## src/rtl/ad9866_spi_arbiter.sv

```systemverilog
// ad9866_spi_arbiter
// Shares the single AD9866 SPI transaction engine between NREQ register-access
// requesters (RX gain, TX gain, host access, filter/cal sequencer). Requests are
// served round-robin once the power-up init program has finished. For each
// grant the arbiter:
//   - builds the 16-bit instruction word,
//   - hands it to the SPI shifter,
//   - waits for the response, bounded by a watchdog,
//   - returns a registered ack/rdata to the winner,
//   - enforces an idle gap before the next grant.
//
// Optional build macro: AD9866_ARB_PRIO0_EN
//   Defined:   requester 0 has strict priority and does not move the RR pointer.
//   Undefined: requester 0 takes part in plain round-robin with the others.
//
// Ports:
//   clk, reset         system clock, asynchronous active-high reset
//   init_done          grants are held off while low
//   req/req_rd         per-requester request level and read(1)/write(0) flag
//   req_addr           5 bits per requester, requester i at [5i+4:5i]
//   req_wdata          8 bits per requester, requester i at [8i+7:8i]
//   ack                one-cycle completion pulse to the granted requester
//   ack_err/rdata      valid with ack: watchdog error flag, readback byte
//   grant_id           index of the current/last granted requester
//   busy               high whenever the arbiter is not IDLE
//   cmd_valid/ready    instruction handshake towards the SPI engine
//   cmd_word           {rd, 2'b00, addr, wdata}, wdata zeroed for reads
//   rsp_valid/rsp_data end-of-transaction pulse and shifted-in byte
module ad9866_spi_arbiter #(
  parameter int NREQ           = 4,
  parameter int GAP_CYCLES     = 4,
  parameter int TIMEOUT_CYCLES = 1023
) (
  input  logic                      clk,
  input  logic                      reset,
  input  logic                      init_done,
  input  logic [NREQ-1:0]           req,
  input  logic [NREQ-1:0]           req_rd,
  input  logic [NREQ*5-1:0]         req_addr,
  input  logic [NREQ*8-1:0]         req_wdata,
  output logic [NREQ-1:0]           ack,
  output logic                      ack_err,
  output logic [7:0]                rdata,
  output logic [$clog2(NREQ)-1:0]   grant_id,
  output logic                      busy,
  output logic                      cmd_valid,
  input  logic                      cmd_ready,
  output logic [15:0]               cmd_word,
  input  logic                      rsp_valid,
  input  logic [7:0]                rsp_data
);

  localparam int IDW = $clog2(NREQ);

  typedef enum logic [1:0] {
    IDLE,
    ISSUE,
    WAIT_RSP,
    GAP
  } state_t;

  state_t           state;
  state_t           state_nxt;

  logic [IDW-1:0]   rr_ptr;
  logic [15:0]      to_cnt;
  logic [7:0]       gap_cnt;

  logic             win_found;
  logic [IDW-1:0]   win_idx;
  logic [IDW-1:0]   win_ptr;
  logic             win_rd;
  logic [4:0]       win_addr;
  logic [7:0]       win_wdata;

  logic             grant_fire;
  logic             to_expire;
  logic             gap_done;

  // Round-robin pick: scan from the pointer upward with wrap-around. The
  // loop runs from the farthest offset down so the nearest request wins.
  always_comb begin
    win_found = 1'b0;
    win_idx   = '0;
    for (int k = NREQ - 1; k >= 0; k--) begin
      if (req[(int'(rr_ptr) + k) % NREQ]) begin
        win_found = 1'b1;
        win_idx   = IDW'((int'(rr_ptr) + k) % NREQ);
      end
    end
    win_ptr = IDW'((int'(win_idx) + 1) % NREQ);
`ifdef AD9866_ARB_PRIO0_EN
    // Latency-critical gain path bypasses the rotation entirely. When req[0]
    // is low the scan above can never land on 0, so the others rotate alone.
    if (req[0]) begin
      win_found = 1'b1;
      win_idx   = '0;
      win_ptr   = rr_ptr;
    end
`endif
  end

  // Winner's request fields; only sampled on the grant edge.
  always_comb begin
    win_rd    = req_rd[win_idx];
    win_addr  = req_addr[int'(win_idx) * 5 +: 5];
    win_wdata = req_wdata[int'(win_idx) * 8 +: 8];
  end

  assign grant_fire = (state == IDLE) && init_done && win_found;
  // Counter is cleared on the handshake edge, so it reaches TIMEOUT_CYCLES-1
  // on the TIMEOUT_CYCLES-th WAIT_RSP edge.
  assign to_expire  = (to_cnt == 16'(TIMEOUT_CYCLES - 1));
  // GAP lasts GAP_CYCLES+1 cycles (one cycle when GAP_CYCLES is 0), which
  // gives 4+GAP_CYCLES grant-to-grant for a ready engine with 1-cycle response.
  assign gap_done   = (gap_cnt == 8'(GAP_CYCLES));

  // State register.
  always_ff @(posedge clk or posedge reset) begin
    if (reset) begin
      state <= IDLE;
    end else begin
      state <= state_nxt;
    end
  end

  // Next-state logic. A response arriving together with watchdog expiry is
  // treated as a normal completion.
  always_comb begin
    state_nxt = state;
    case (state)
      IDLE:     if (grant_fire) state_nxt = ISSUE;
      ISSUE:    if (cmd_ready) state_nxt = WAIT_RSP;
      WAIT_RSP: if (rsp_valid || to_expire) state_nxt = GAP;
      GAP:      if (gap_done) state_nxt = IDLE;
      default:  state_nxt = IDLE;
    endcase
  end

  // Outputs decoded straight from the state so cmd_valid drops the moment
  // reset asserts.
  always_comb begin
    cmd_valid = (state == ISSUE);
    busy      = (state != IDLE);
  end

  // Grant bookkeeping, counters and the registered completion outputs.
  always_ff @(posedge clk or posedge reset) begin
    if (reset) begin
      ack      <= '0;
      ack_err  <= 1'b0;
      rdata    <= 8'h00;
      grant_id <= '0;
      rr_ptr   <= '0;
      cmd_word <= 16'h0000;
      to_cnt   <= '0;
      gap_cnt  <= '0;
    end else begin
      ack     <= '0;
      ack_err <= 1'b0;
      case (state)
        IDLE: begin
          if (grant_fire) begin
            grant_id <= win_idx;
            rr_ptr   <= win_ptr;
            cmd_word <= {win_rd, 2'b00, win_addr, (win_rd ? 8'h00 : win_wdata)};
          end
        end
        ISSUE: begin
          if (cmd_ready) to_cnt <= '0;
        end
        WAIT_RSP: begin
          if (rsp_valid) begin
            ack[grant_id] <= 1'b1;
            rdata         <= cmd_word[15] ? rsp_data : 8'h00;
            gap_cnt       <= '0;
          end else if (to_expire) begin
            ack[grant_id] <= 1'b1;
            ack_err       <= 1'b1;
            rdata         <= 8'h00;
            gap_cnt       <= '0;
          end else begin
            to_cnt <= to_cnt + 16'd1;
          end
        end
        GAP: begin
          gap_cnt <= gap_cnt + 8'd1;
        end
        default: ;
      endcase
    end
  end

endmodule
```

## config.mk

```make
export PLATFORM = asap7
export DESIGN_NAME = ad9866_spi_arbiter
export DESIGN_NICKNAME = d
export VERILOG_FILES = /design/src/rtl/ad9866_spi_arbiter.sv
export SDC_FILE = /design/constraint.sdc
export NUM_CORES = 1
export LEC_CHECK = 0
export ABC_AREA = 1
export BUFFER_PORTS_ARGS = -buffer_cell BUFx2_ASAP7_75t_R
export CAP_MARGIN = 10
export CORE_MARGIN = 1
export CORE_UTILIZATION = 50
export CORNER = TC
export CTS_BUF_LIST = BUFx8_ASAP7_75t_R
export DETAILED_ROUTE_END_ITERATION = 8
export PLACE_DENSITY = 0.83
export SLEW_MARGIN = 20
export SYNTH_ARGS = -nofsm -noshare
export SYNTH_HDL_FRONTEND = slang
export SYNTH_SLANG_ARGS = --single-unit
```

## constraint.sdc

```tcl
# times in ps, capacitances in fF
create_clock -name clk -period 330 [get_ports clk]
set_input_delay 16.5 -clock clk [delete_from_list [all_inputs] [get_ports clk]]
set_output_delay 16.5 -clock clk [all_outputs]
set_load 1 [all_outputs]
```

== Yosys cells after proc, flatten, opt, wreduce, memory -nomap -nowiden ==
Index checks and enable logic that the tools add are counted.
Word-level totals
  bits in registers: 57
  input bits: 73
  output and inout bits: 33
  word-level logic and storage cells: 101
Operators by class
  add/subtract/negate cells: 6
  multipliers: 1
  $lt $le $gt $ge: 7
  equal/unequal tests: 12
  shifts and indexed selects: 2
  muxes and demuxes: 44
  bitwise operators: 3
  reductions and logical operators: 17
Operator list (number)
  two-way mux 16 bit: 3
  two-way mux 8 bit: 5
  case mux 16 bit (2 select lines): 1
  indexed part select 32 x 6 -> 8 bit: 1
  indexed part select 20 x 6 -> 5 bit: 1
  adder 16 x 1 -> 16 bit (second input constant): 1
  == test 16 x 10 -> 1 bit (second input constant): 1
  two-way mux 1 bit: 16
  two-way mux 2 bit: 8
  case mux 8 bit (2 select lines): 1
  < comparator 3 x 4 -> 1 bit (second input constant): 3
  two-way mux 4 bit: 3
  binary-select mux 1 bit (select 2 bit): 5
  != test 2 bit (second input constant): 5
  < comparator 2 x 3 -> 1 bit (second input constant): 3
  adder 8 x 1 -> 8 bit (second input constant): 1
  == test 8 x 3 -> 1 bit (second input constant): 1
  case mux 2 bit (4 select lines): 1
  AND reduction 4 bit: 2
  nonzero test 2 bit: 4
  AND reduction 2 bit: 3
  OR reduction 2 bit: 3
  multiplier 2 x 3 -> 5 bit (second input constant): 1
  adder 2 x 1 -> 2 bit (second input constant): 2
  other kinds (11): 17

== Depth between registers and ports, before layout ==
Gate-level depths: netlist of the first run.
  depth in word-level cells: 13
  depth in mapped cells: 13
  gate-level depth less buffers: 12

== Least setup slack after synthesis of the first run ==
OpenSTA, ideal clock, no wires.
  kind: reg-to-reg
  start: reg rr_ptr[0]
  end: reg cmd_word[6]
  library setup time: 26.1 ps
  arrival: 327.7 ps
  data required time: 303.9 ps
  setup slack: -23.8 ps
  stages on the path, launching flop included: 13
  buffers on the path: 1
  clock period less this slack: 353.8 ps
  cells stage by stage: DFFASRHQNx1 INVx3 NAND2x2 AOI21x1 NOR2x2 INVx1 AOI21x1 NAND2x2 BUFx4f NAND3x1 AOI21x1 NOR2x1 OAI21x1
On the way
  cells in the longest elaborated chain, start to end: 11
  elaborated cells on any way between the ends: 28
  classes of those cells: add/sub: 3; shift: 1; mux: 22; reduce/logical: 2
Ends and longest elaborated chain
  start: declaration: RTL line 65  | logic [IDW-1:0] rr_ptr;
  start signal: assignment: RTL line 165  | rr_ptr <= win_ptr;
  branches (longest 11 deep; another with adder 2 bit)
  end signal: assignment: RTL line 166  | cmd_word <= {win_rd, 2'b00, win_addr, (win_rd ? 8'h00 : win_wdata)};
  end: declaration: RTL line 48  | output logic [15:0] cmd_word,
Parallel ways; which one is timed is not known. The select of a mux whose other input is x is not followed.
A chain may end at the register's enable or synchronous reset.

== Worst setup path in the final report of the first run ==
  start: reg rr_ptr[0]
  end: reg cmd_word[10]
On the way
  cells in the longest elaborated chain, start to end: 10
  elaborated cells on any way between the ends: 26
  classes of those cells: add/sub: 3; mul: 1; shift: 1; mux: 19; reduce/logical: 2
Ends and longest elaborated chain
  adder 2 bit: RTL line 86, 88
  binary-select mux 1 bit (select 2 bit): RTL line 86  | if (req[(int'(rr_ptr) + k) % NREQ]) begin
  two-way mux 1 bit (not written as such) (2 in series): RTL line 86
  two-way mux 2 bit or two-way mux 1 bit (tied branches) (4 in series): RTL line 86
  multiplier 2 x 3 -> 5 bit or logical AND 1 bit (tied branches): RTL line 106, 110
  indexed part select 20 x 6 -> 5 bit or AND reduction 2 bit (tied branches)
Parallel ways exist; a longest one is shown, timed or not. The select of a mux whose other input is x is not followed.

==> run metrics, run 1 <==
reg2reg setup slack=-30 ps; final wirelength=1.39 mm; Final nets=797; M4 wire length=131 um; worst clock skew=2.54 ps; total placed instance area=77.9 sq um; outcome=complete, but fails checks; GPL Wtd Cong=0.584; Startpoint Class=register; wl on M2=446 um; Overflow after GRT=0; Worst R2R End=cmd_word[10]; worst slew pin tran=151 ps; Tot Pwr=0.00157 W; LEAKAGE=62.4 nW; initial core utilization=0.506; RSZ-0062 raised after global routing=true; Reg2Reg Depth=14; Die ar.=173 sq um; largest net degree at the start of global routing=33; GRT Util Overall=0.0999; CTS buffer count=9; worst skew pair latency=52 ps; end of the worst hold path=cmd_word[3]; fin. max-slew vios=0; Post-Syn Instances=500; PortBufs=103; Area Growth Syn to Fin=31.9%; post-route setup TNS=-380 ps; Max IR drop VDD=0.00969 V; Final Worst Setup Slack=-30.4 ps; # IOs=106; pre-CTS setup slack=-41.4 ps; CTS Buffer Depth=2; Power Density=19,100 mW/mm^2; commonest non-fill, non-tap cell in the layout=BUFx2; drt drc=0; detailed placement HPWL=1.12 mm; Storage cell area=21.6 sq um; Final Setup Violations=15; clock sinks=57; Die Y=13.2 um; worst path arrival time=394 ps; CTS tree=built; R2R Path Start=rr_ptr[0]; Slew HR=0.529; vias in the first global route=5,047; Multi-input gate area=35.1 sq um; layout cell share with drive strength beyond 1=0.348; Iteration-0 DRC Markers=83; FF+latch count, synth=57; Crit Path Max Fanout=4; Max Cap Viol=0; H-tree Lvls=3; Final Hold Viols=0; first-pass GRT wire length=2.27 mm; minimum clock period=360 ps; fin crit share=1.09; routed wl M3=736 um; hold_sp=req_wdata[11]; synth unique cells=35; Rows=41; Mapped Area=62.3 sq um; core footprint=123 sq um; most frequent cells in the layout=117 x BUFx2, 81 x INVx1, 59 x NOR2x1, 57 x DFFASRHQNx1, 57 x TIEHIx1; via count=5,049; FMAX=2770 MHz; clk slew on worst S/H paths=14 ps; Design Area, Final=82.2 sq um; Avg Vias per Cell=6.23; crit path capture type=register; Wirelength per Cell=1.71 um; Worst Path Required=363 ps; synthesized area per cell=0.125 sq um; Async S/R FF share, synth=1.00; Synth Flop Type=DFFASRHQNx1; FILL cells=629; violated checks=negative setup slack; min-delay worst type=input pin to register; sequential fraction of the synthesis area=0.347; hold path depth=5; DRT antenna net count=0; Ys Warns=1; clk root buf=BUFx8; critical path class=register to register; Detailed Routing Iterations Pass 1=6; die width=13.2 um; Ant. Diodes=0
critical path: stages, from the launching register on:
cell	delay, ps
DFFASRHQNx1	75
BUFx6f	30
BUFx6f	18
NOR2x2	13
NOR2x2	17
NOR2x2	13
NOR2x1	17
NAND2x1	17
AOI21x1	23
NOR2x2	24
BUFx6f	26
BUFx6f	18
OA21x2	22
OAI21x1	12
AOI21x1	12
layout make-up:
cell class                      instances  area share
Inverter                               86      0.0481
Multi-Input combinational cell        335       0.427
Sequential cell                        57       0.263
Timing Repair Buffer                  176       0.175
Tie cell                               59      0.0314
Clock buffer                           11      0.0234
Clock inverter                          4     0.00284
Tap cell                               82      0.0291
state kept, by name, indices dropped and copies added (netlist names):
name and flops:
rr_ptr 2, ack_err 1, rdata 8, state 2, gap_cnt 8, cmd_word 14, to_cnt 16, grant_id 2
ack 4
repair_timing:
action	in CTS	in global routing
cloned	0	0
pin swaps	17	12
setup endpoints to repair	18	20
resized for setup	4	11
hold buffers	14	0
setup buffers	5	2
endpoints found under the hold margin	16	0
Yosys cell counts (3+ instances only):
cell	number	area [sq um]
NAND3x1	16	2.57
INVx1	82	3.59
OAI21x1	42	4.90
AND2x2	16	1.40
NAND2x1	36	3.15
AO21x1	31	2.71
AND3x1	30	2.62
AND4x1	4	0.408
NOR2x1	61	5.34
OA21x2	17	1.74
NAND2x2	4	0.583
XOR2x2	3	0.481
OR3x1	14	1.22
AOI21x1	40	4.67
BUFx2	14	1.02
DFFASRHQNx1	57	21.6
NOR2x2	8	1.17
worst max path at each step:
stage / from / cells past startpoint / slack (ps) / endpoint
2_1_floorplan: rr_ptr[0] / 13 / -19 / cmd_word[11]
3_3_place_gp: rr_ptr[0] / 13 / -32 / cmd_word[11]
3_5_place_dp: rr_ptr[0] / 11 / -41 / cmd_word[4]
4_1_cts: rr_ptr[0] / 13 / -27 / cmd_word[8]
5_1_grt: rr_ptr[0] / 14 / -42 / cmd_word[9]
6_report: rr_ptr[0] / 14 / -30 / cmd_word[10]
power by group:
part	total, W	internal, W	switching (W)
clock	0.000192	0.000115	0.0000768
sequential	0.000282	0.000242	0.0000399
combinational	0.00109	0.000470	0.000623
total	0.00157	0.000827	0.000740
routing by layer:
| metal | part of all wire | GRT usage |
|---|---|---|
| M2 | 0.32 | 0.202 |
| M3 | 0.53 | 0.216 |
| M7 | 0 | 0 |
| M5 | 0.053 | 0.0415 |
| M6 | 0 | 0 |
| M4 | 0.094 | 0.0279 |
cells by family (layout without fill, tap and decap cells):
kind of cell,Yosys count,after routing,synth area share
AND/OR/NAND/NOR,195,195,0.308
other,2,59,0.00140
XOR/XNOR,5,5,0.0131
buffers and inverters,106,277,0.0938
flip-flops,57,57,0.347
AO/OA/AOI/OAI,135,135,0.237
stage by stage:
stage                     hold slack (ps)  cells   util
final                               0.755    810  0.667
after global routing               0.0661    810  0.667
after CTS                          0.0293    808  0.663
after detailed placement             44.0    775  0.633
after global placement               43.2    775  0.633
after floorplan                      23.9    557      -
Power figures use the tool's default switching activity.
==> inputs of run 2 (changes only) <==
--- a/config.mk
+++ b/config.mk
@@ -14,6 +14,7 @@
 export CTS_BUF_LIST = BUFx8_ASAP7_75t_R
 export DETAILED_ROUTE_END_ITERATION = 8
 export PLACE_DENSITY = 0.83
+export SKIP_CTS_REPAIR_TIMING = 1
 export SLEW_MARGIN = 20
 export SYNTH_ARGS = -nofsm -noshare
 export SYNTH_HDL_FRONTEND = slang
==> run 2 against run 1 <==
  * Maximum frequency down 1.2%
  * Highest routed layer is now M6
  * Critical path type unchanged
  * Count of clock-buffer cells in the layout unchanged
  * Setup slack worse by 4.3 ps
  * Sequential power about the same
  * Combinational power about the same
  * The run still ends with negative setup slack unresolved
  * Critical path depth unchanged
==> run metrics, run 2 (synthesis gave the netlist of run 1 again) <==
first-pass GRT wire length=2.23 mm (-1.9%); Detailed Routing Iterations Pass 1=6 (unchanged); Area Growth Syn to Fin=31.4%; clk root buf=BUFx8; crit path capture type=register; Slew HR=0.527 (-0.00141); Iteration-0 DRC Markers=66 (-20%); H-tree Lvls=3 (unchanged); clk slew on worst S/H paths=14 ps (about the same); detailed placement HPWL=1.12 mm (unchanged); Seq pwr share=0.181 (about the same); fin cells=807 (-0.37%); minimum clock period=365 ps (+4.30 ps); Final nets=794 (-0.38%); Rows=41 (unchanged); Clk pwr share=0.123 (about the same); Max IR drop VDD=0.00964 V (-0.43%); FMAX=2740 MHz (-1.2%); pre-CTS setup slack=-41.4 ps (unchanged); P_sw=0.000735 W (-0.65%); CTS Buffer Depth=2 (unchanged); Wirelength per Cell=1.68 um (-1.7%); GRT Util Overall=0.0978 (-0.00204); fin. max-slew vios=0 (unchanged); layout cell share with drive strength beyond 1=0.342 (-0.00546); min-delay worst type=input pin to register; RSZ-0062 raised after global routing=true; vias in the first global route=4,936 (-2.2%); drt drc=0 (unchanged); Crit Path Max Fanout=4 (unchanged); Power Density=19,000 mW/mm^2 (-0.18%); initial core utilization=0.506 (unchanged); most frequent cells in the layout=116 x BUFx2, 82 x INVx1, 59 x NOR2x1, 57 x DFFASRHQNx1, 57 x TIEHIx1; worst path arrival time=398 ps (+4 ps); Top reg by flops=to_cnt; Final Setup Violations=15 (unchanged); via count=4,987 (-1.2%); worst slew pin tran=151 ps (+0.452 ps); Ant. Diodes=0 (unchanged); Final Hold Viols=0 (unchanged); Max Cap Viol=0 (unchanged); worst clock skew=2.82 ps (+0.277 ps); largest net degree at the start of global routing=33 (unchanged); worst skew pair latency=52 ps (about the same); CTS tree=built; die width=13.2 um (unchanged); Startpoint Class=register; Hold WS=0.606 ps (-0.149 ps); outcome=complete, but fails checks; Comb pwr share=0.695 (-0.002); commonest non-fill, non-tap cell in the layout=BUFx2; Worst Path Required=363 ps (about the same); switch share=0.472 (about the same); LEAKAGE=61.9 nW (-0.81%); critical path class=register to register; clock sinks=57 (unchanged); Die Y=13.2 um (unchanged); largest registers=to_cnt x16, cmd_word x14; Final Worst Setup Slack=-34.7 ps (-4.30 ps); final wirelength=1.36 mm (-2.1%); core footprint=123 sq um (unchanged); internal power=0.000823 W (-0.47%); fin crit share=1.11 (+0.0130); DRT antenna net count=0 (unchanged); Avg Vias per Cell=6.18 (-0.86%); Die ar.=173 sq um (unchanged); FILL cells=629 (unchanged); Inst Count DP=775 (unchanged); GPL Wtd Cong=0.584 (unchanged); violated checks=negative setup slack; PortBufs=103 (unchanged); Overflow after GRT=0 (unchanged); Largest register FFs=16 (unchanged); # IOs=106 (unchanged); CTS buffer count=9 (unchanged)
==> run 2: cell count changes in the layout (fill, tap and decap cells not counted) <==
cell    delta
BUFx6f     -1
INVx2      -1
BUFx4f     +1
BUFx3      -2
AND3x1     +1
INVx1      +1
AND3x2     -1
BUFx2      -1
==> run 2: power groups by stage <==
stage	Combinational (W)	Clock, W	Sequential, W
final	0.00108	0.000192	0.000283
after global routing	0.00114	0.000201	0.000286
after CTS	0.00105	0.000194	0.000283
after detailed placement	0.00105	0	0.000287
after global placement	0.00104	0	0.000285
after floorplan	0.000821	0	0.000280
==> run 2: per-layer routing <==
metal / GRT usage / up-vias / routed length [um] / share of wire
M1: - / 1995 / - / -
M2: 0.199 / 2601 / 445 / 0.33
M3: 0.210 / 314 / 720 / 0.53
M4: 0.0277 / 75 / 120 / 0.088
M5: 0.0405 / 2 / 71 / 0.052
M6: 0 / 0 / 3 / 0.0022
M7: 0 / - / 0 / 0
==> run 2: per-stage QoR <==
stage / power [W] / area, sq um / utilization / setup TNS, ps
2_1_floorplan: 0.00110 / 65.0 / - / -239
3_3_place_gp: 0.00132 / 77.9 / 0.633 / -476
3_5_place_dp: 0.00134 / 77.9 / 0.633 / -612
4_1_cts: 0.00153 / 80.1 / 0.650 / -580
5_1_grt: 0.00162 / 81.9 / 0.665 / -666
6_report: 0.00156 / 81.9 / 0.665 / -447
==> run 2: final cells by class <==
class                           instances  area (sq um)  area share
Clock buffer                           11          1.92      0.0235
Clock inverter                          4         0.233     0.00285
Inverter                               86          3.94      0.0481
Multi-Input combinational cell        335          35.1       0.428
Sequential cell                        57          21.6       0.264
Tap cell                               82          2.39      0.0292
Tie cell                               59          2.58      0.0315
Timing Repair Buffer                  173          14.1       0.172
==> run 2: critical path, cell delays in order, from the launching register on <==
cell         delay [ps]
DFFASRHQNx1          80
BUFx6f               31
BUFx6f               18
NOR2x2               13
NOR2x2               17
NOR2x2               13
NOR2x1               17
NAND2x1              18
AOI21x1              24
NOR2x2               23
BUFx6f               25
BUFx6f               18
OA21x2               21
OAI21x1              12
AOI21x1              13
==> run 2: path summary, 6_finish.rpt <==
check | to | slack [ps] | from | depth (start not counted)
worst max-delay path | cmd_word[9] | -35 | rr_ptr[0] | 14
worst min-delay path | rdata[6] | 0.6 | rsp_data[6] | 3
worst max register to register | cmd_word[9] | -35 | rr_ptr[0] | 14
worst min register to register | gap_cnt[5] | 59 | gap_cnt[5] | 1
max in group asynchronous | to_cnt[6] | 221 | reset | 4
min in group asynchronous | rr_ptr[1] | 15 | reset | 3
==> inputs of run 3 (changes only) <==
--- a/config.mk
+++ b/config.mk
@@ -13,6 +13,8 @@
 export CORNER = TC
 export CTS_BUF_LIST = BUFx8_ASAP7_75t_R
 export DETAILED_ROUTE_END_ITERATION = 8
+export GPL_TIMING_DRIVEN = 1
+export HOLD_SLACK_MARGIN = 6.0
 export PLACE_DENSITY = 0.83
 export SKIP_CTS_REPAIR_TIMING = 1
 export SLEW_MARGIN = 20
==> run 3 against run 2 <==
  * The flow still finishes with violations (negative setup slack)
  * Count of clock-buffer cells in the layout is the same
  * Utilization up 1.4 points
  * Routed wire length up 3.9%
  * Worst hold slack improved by 6.8 ps
  * Critical path type unchanged
  * Critical endpoint unchanged
==> run metrics, run 3 (synthesis gave the netlist of run 1 again) <==
outcome=complete, but fails checks; violated checks=negative setup slack; first-pass GRT wire length=2.23 mm (unchanged); R2R Path Start=rr_ptr[0]; crit path capture type=register; worst clock skew=2.84 ps (+0.0260 ps); Rows=41 (unchanged); Final nets=818 (+3.0%); fin cells=831 (+3.0%); min-delay worst type=input pin to register; Final Worst Setup Slack=-35.5 ps (-0.750 ps); internal power=0.000827 W (+0.44%); PortBufs=103 (unchanged); Wirelength per Cell=1.70 um (+0.90%); LEAKAGE=63.6 nW (+2.6%); P_sw=0.000740 W (+0.67%); Power Density=18,700 mW/mm^2 (-1.6%); Largest register FFs=16 (unchanged); FMAX=2740 MHz (-0.21%); commonest non-fill, non-tap cell in the layout=BUFx2; drt drc=0 (unchanged); Max Cap Viol=0 (unchanged); worst skew pair latency=52 ps (about the same); initial core utilization=0.506 (unchanged); clk slew on worst S/H paths=14 ps (about the same); M2 Usage GRT=0.199 (unchanged); Seq pwr share=0.180 (about the same); RSZ-0062 raised after global routing=true; largest net degree at the start of global routing=33 (unchanged); Final Hold Viols=0 (unchanged); Comb pwr share=0.697 (+0.002); GRT Util Overall=0.0978 (unchanged); CTS buffer count=9 (unchanged); M4 Usage GRT=0.0277 (unchanged); Top reg by flops=to_cnt; Inst Count DP=775 (unchanged); hold path depth=5 (+2); final wirelength=1.41 mm (+3.9%); clk root buf=BUFx8; most frequent cells in the layout=140 x BUFx2, 82 x INVx1, 59 x NOR2x1, 57 x DFFASRHQNx1, 57 x TIEHIx1; Startpoint Class=register; via count=5,136 (+3.0%); detailed placement HPWL=1.12 mm (unchanged); Area Growth Syn to Fin=34.2%; Detailed Routing Iterations Pass 1=4 (-2); Avg Vias per Cell=6.18 (about the same); switch share=0.472 (+0.000552); CTS tree=built; Worst Path Required=363 ps (about the same); Overflow after GRT=0 (unchanged); largest registers=to_cnt x16, cmd_word x14; fin crit share=1.11 (+0.00227); Final Setup Violations=15 (unchanged); critical path class=register to register; fin. max-slew vios=0 (unchanged); Ant. Diodes=0 (unchanged); Top Usage Layer GRT=M3; core footprint=123 sq um (unchanged); reg2reg setup slack=-35 ps (about the same); die width=13.2 um (unchanged); Max IR drop VDD=0.00964 V (about the same); vias in the first global route=4,936 (unchanged); GR Util M3=0.210 (unchanged); clock sinks=57 (unchanged); minimum clock period=365 ps (+0.750 ps); pre-CTS setup slack=-41.4 ps (unchanged); hold_sp=req_addr[17]; DRT antenna net count=0 (unchanged); Die Y=13.2 um (unchanged); Slew HR=0.528 (+0.000542); worst slew pin tran=151 ps (-0.173 ps); worst path arrival time=399 ps (about the same); CTS Buffer Depth=2 (unchanged); # IOs=106 (unchanged); end of the worst hold path=cmd_word[10]; H-tree Lvls=3 (unchanged); Worst R2R End=cmd_word[9]; Iteration-0 DRC Markers=72 (+9.1%); Crit Path Max Fanout=4 (unchanged); Reg2Reg Depth=14 (unchanged); Clk pwr share=0.123 (about the same); layout cell share with drive strength beyond 1=0.363 (+0.0211); Die ar.=173 sq um (unchanged); GPL Wtd Cong=0.584 (unchanged)
run 3: changes by cell type in the layout (fill, tap and decap cells not counted):
cell | previous run | this run
BUFx2 | 116 | 140
run 3: worst max-delay path by stage:
| stage | startpoint | to | slack (ps) | cells after the start |
|---|---|---|---|---|
| 2_1_floorplan | rr_ptr[0] | cmd_word[11] | -19 | 13 |
| 3_3_place_gp | rr_ptr[0] | cmd_word[11] | -32 | 13 |
| 3_5_place_dp | rr_ptr[0] | cmd_word[4] | -41 | 11 |
| 4_1_cts | rr_ptr[0] | cmd_word[8] | -41 | 13 |
| 5_1_grt | rr_ptr[0] | cmd_word[4] | -48 | 14 |
| 6_report | rr_ptr[0] | cmd_word[9] | -35 | 14 |
run 3: stage by stage:
stage                     hold WS, ps  cell area (sq um)   util  setup TNS [ps]  power (W)
after floorplan                  23.9               65.0      -            -239    0.00110
after global placement           43.2               77.9  0.633            -476    0.00132
after detailed placement         44.0               77.9  0.633            -612    0.00134
after CTS                       -12.7               80.1  0.650            -580    0.00153
after global routing             7.22               83.6  0.679            -688    0.00163
final                            7.43               83.6  0.679            -467    0.00157
run 3: power by group through the flow:
| stage | clock network, W | logic [W] | registers, W |
|---|---|---|---|
| 6_report | 0.000193 | 0.00109 | 0.000282 |
| 5_1_grt | 0.000201 | 0.00114 | 0.000286 |
| 4_1_cts | 0.000194 | 0.00105 | 0.000283 |
| 3_5_place_dp | 0 | 0.00105 | 0.000287 |
| 3_3_place_gp | 0 | 0.00104 | 0.000285 |
| 2_1_floorplan | 0 | 0.000821 | 0.000280 |
run 3: cell type report:
class,count,area (sq um)
Fill cell,606,39.5
Multi-Input combinational cell,335,35.1
Sequential cell,57,21.6
Timing Repair Buffer,197,15.9
Inverter,86,3.94
Tie cell,59,2.58
Tap cell,82,2.39
Clock buffer,11,1.92
Clock inverter,4,0.233
run 3: worst max-delay path: stages, from the launching register on:
cell and delay (ps):
DFFASRHQNx1 80, BUFx6f 31, BUFx6f 18, NOR2x2 13
NOR2x2 17, NOR2x2 13, NOR2x1 17, NAND2x1 18
AOI21x1 24, NOR2x2 23, BUFx6f 25, BUFx6f 18
OA21x2 21, OAI21x1 12, AOI21x1 13
run 3: metal layers:
| metal | up-vias | share of wire | wire length [um] |
|---|---|---|---|
| M5 | 2 | 0.052 | 73 |
| M6 | 0 | 0.0021 | 3 |
| M1 | 2043 | - | - |
| M7 | - | 0 | 0 |
| M3 | 318 | 0.53 | 751 |
| M2 | 2698 | 0.33 | 461 |
| M4 | 75 | 0.086 | 122 |
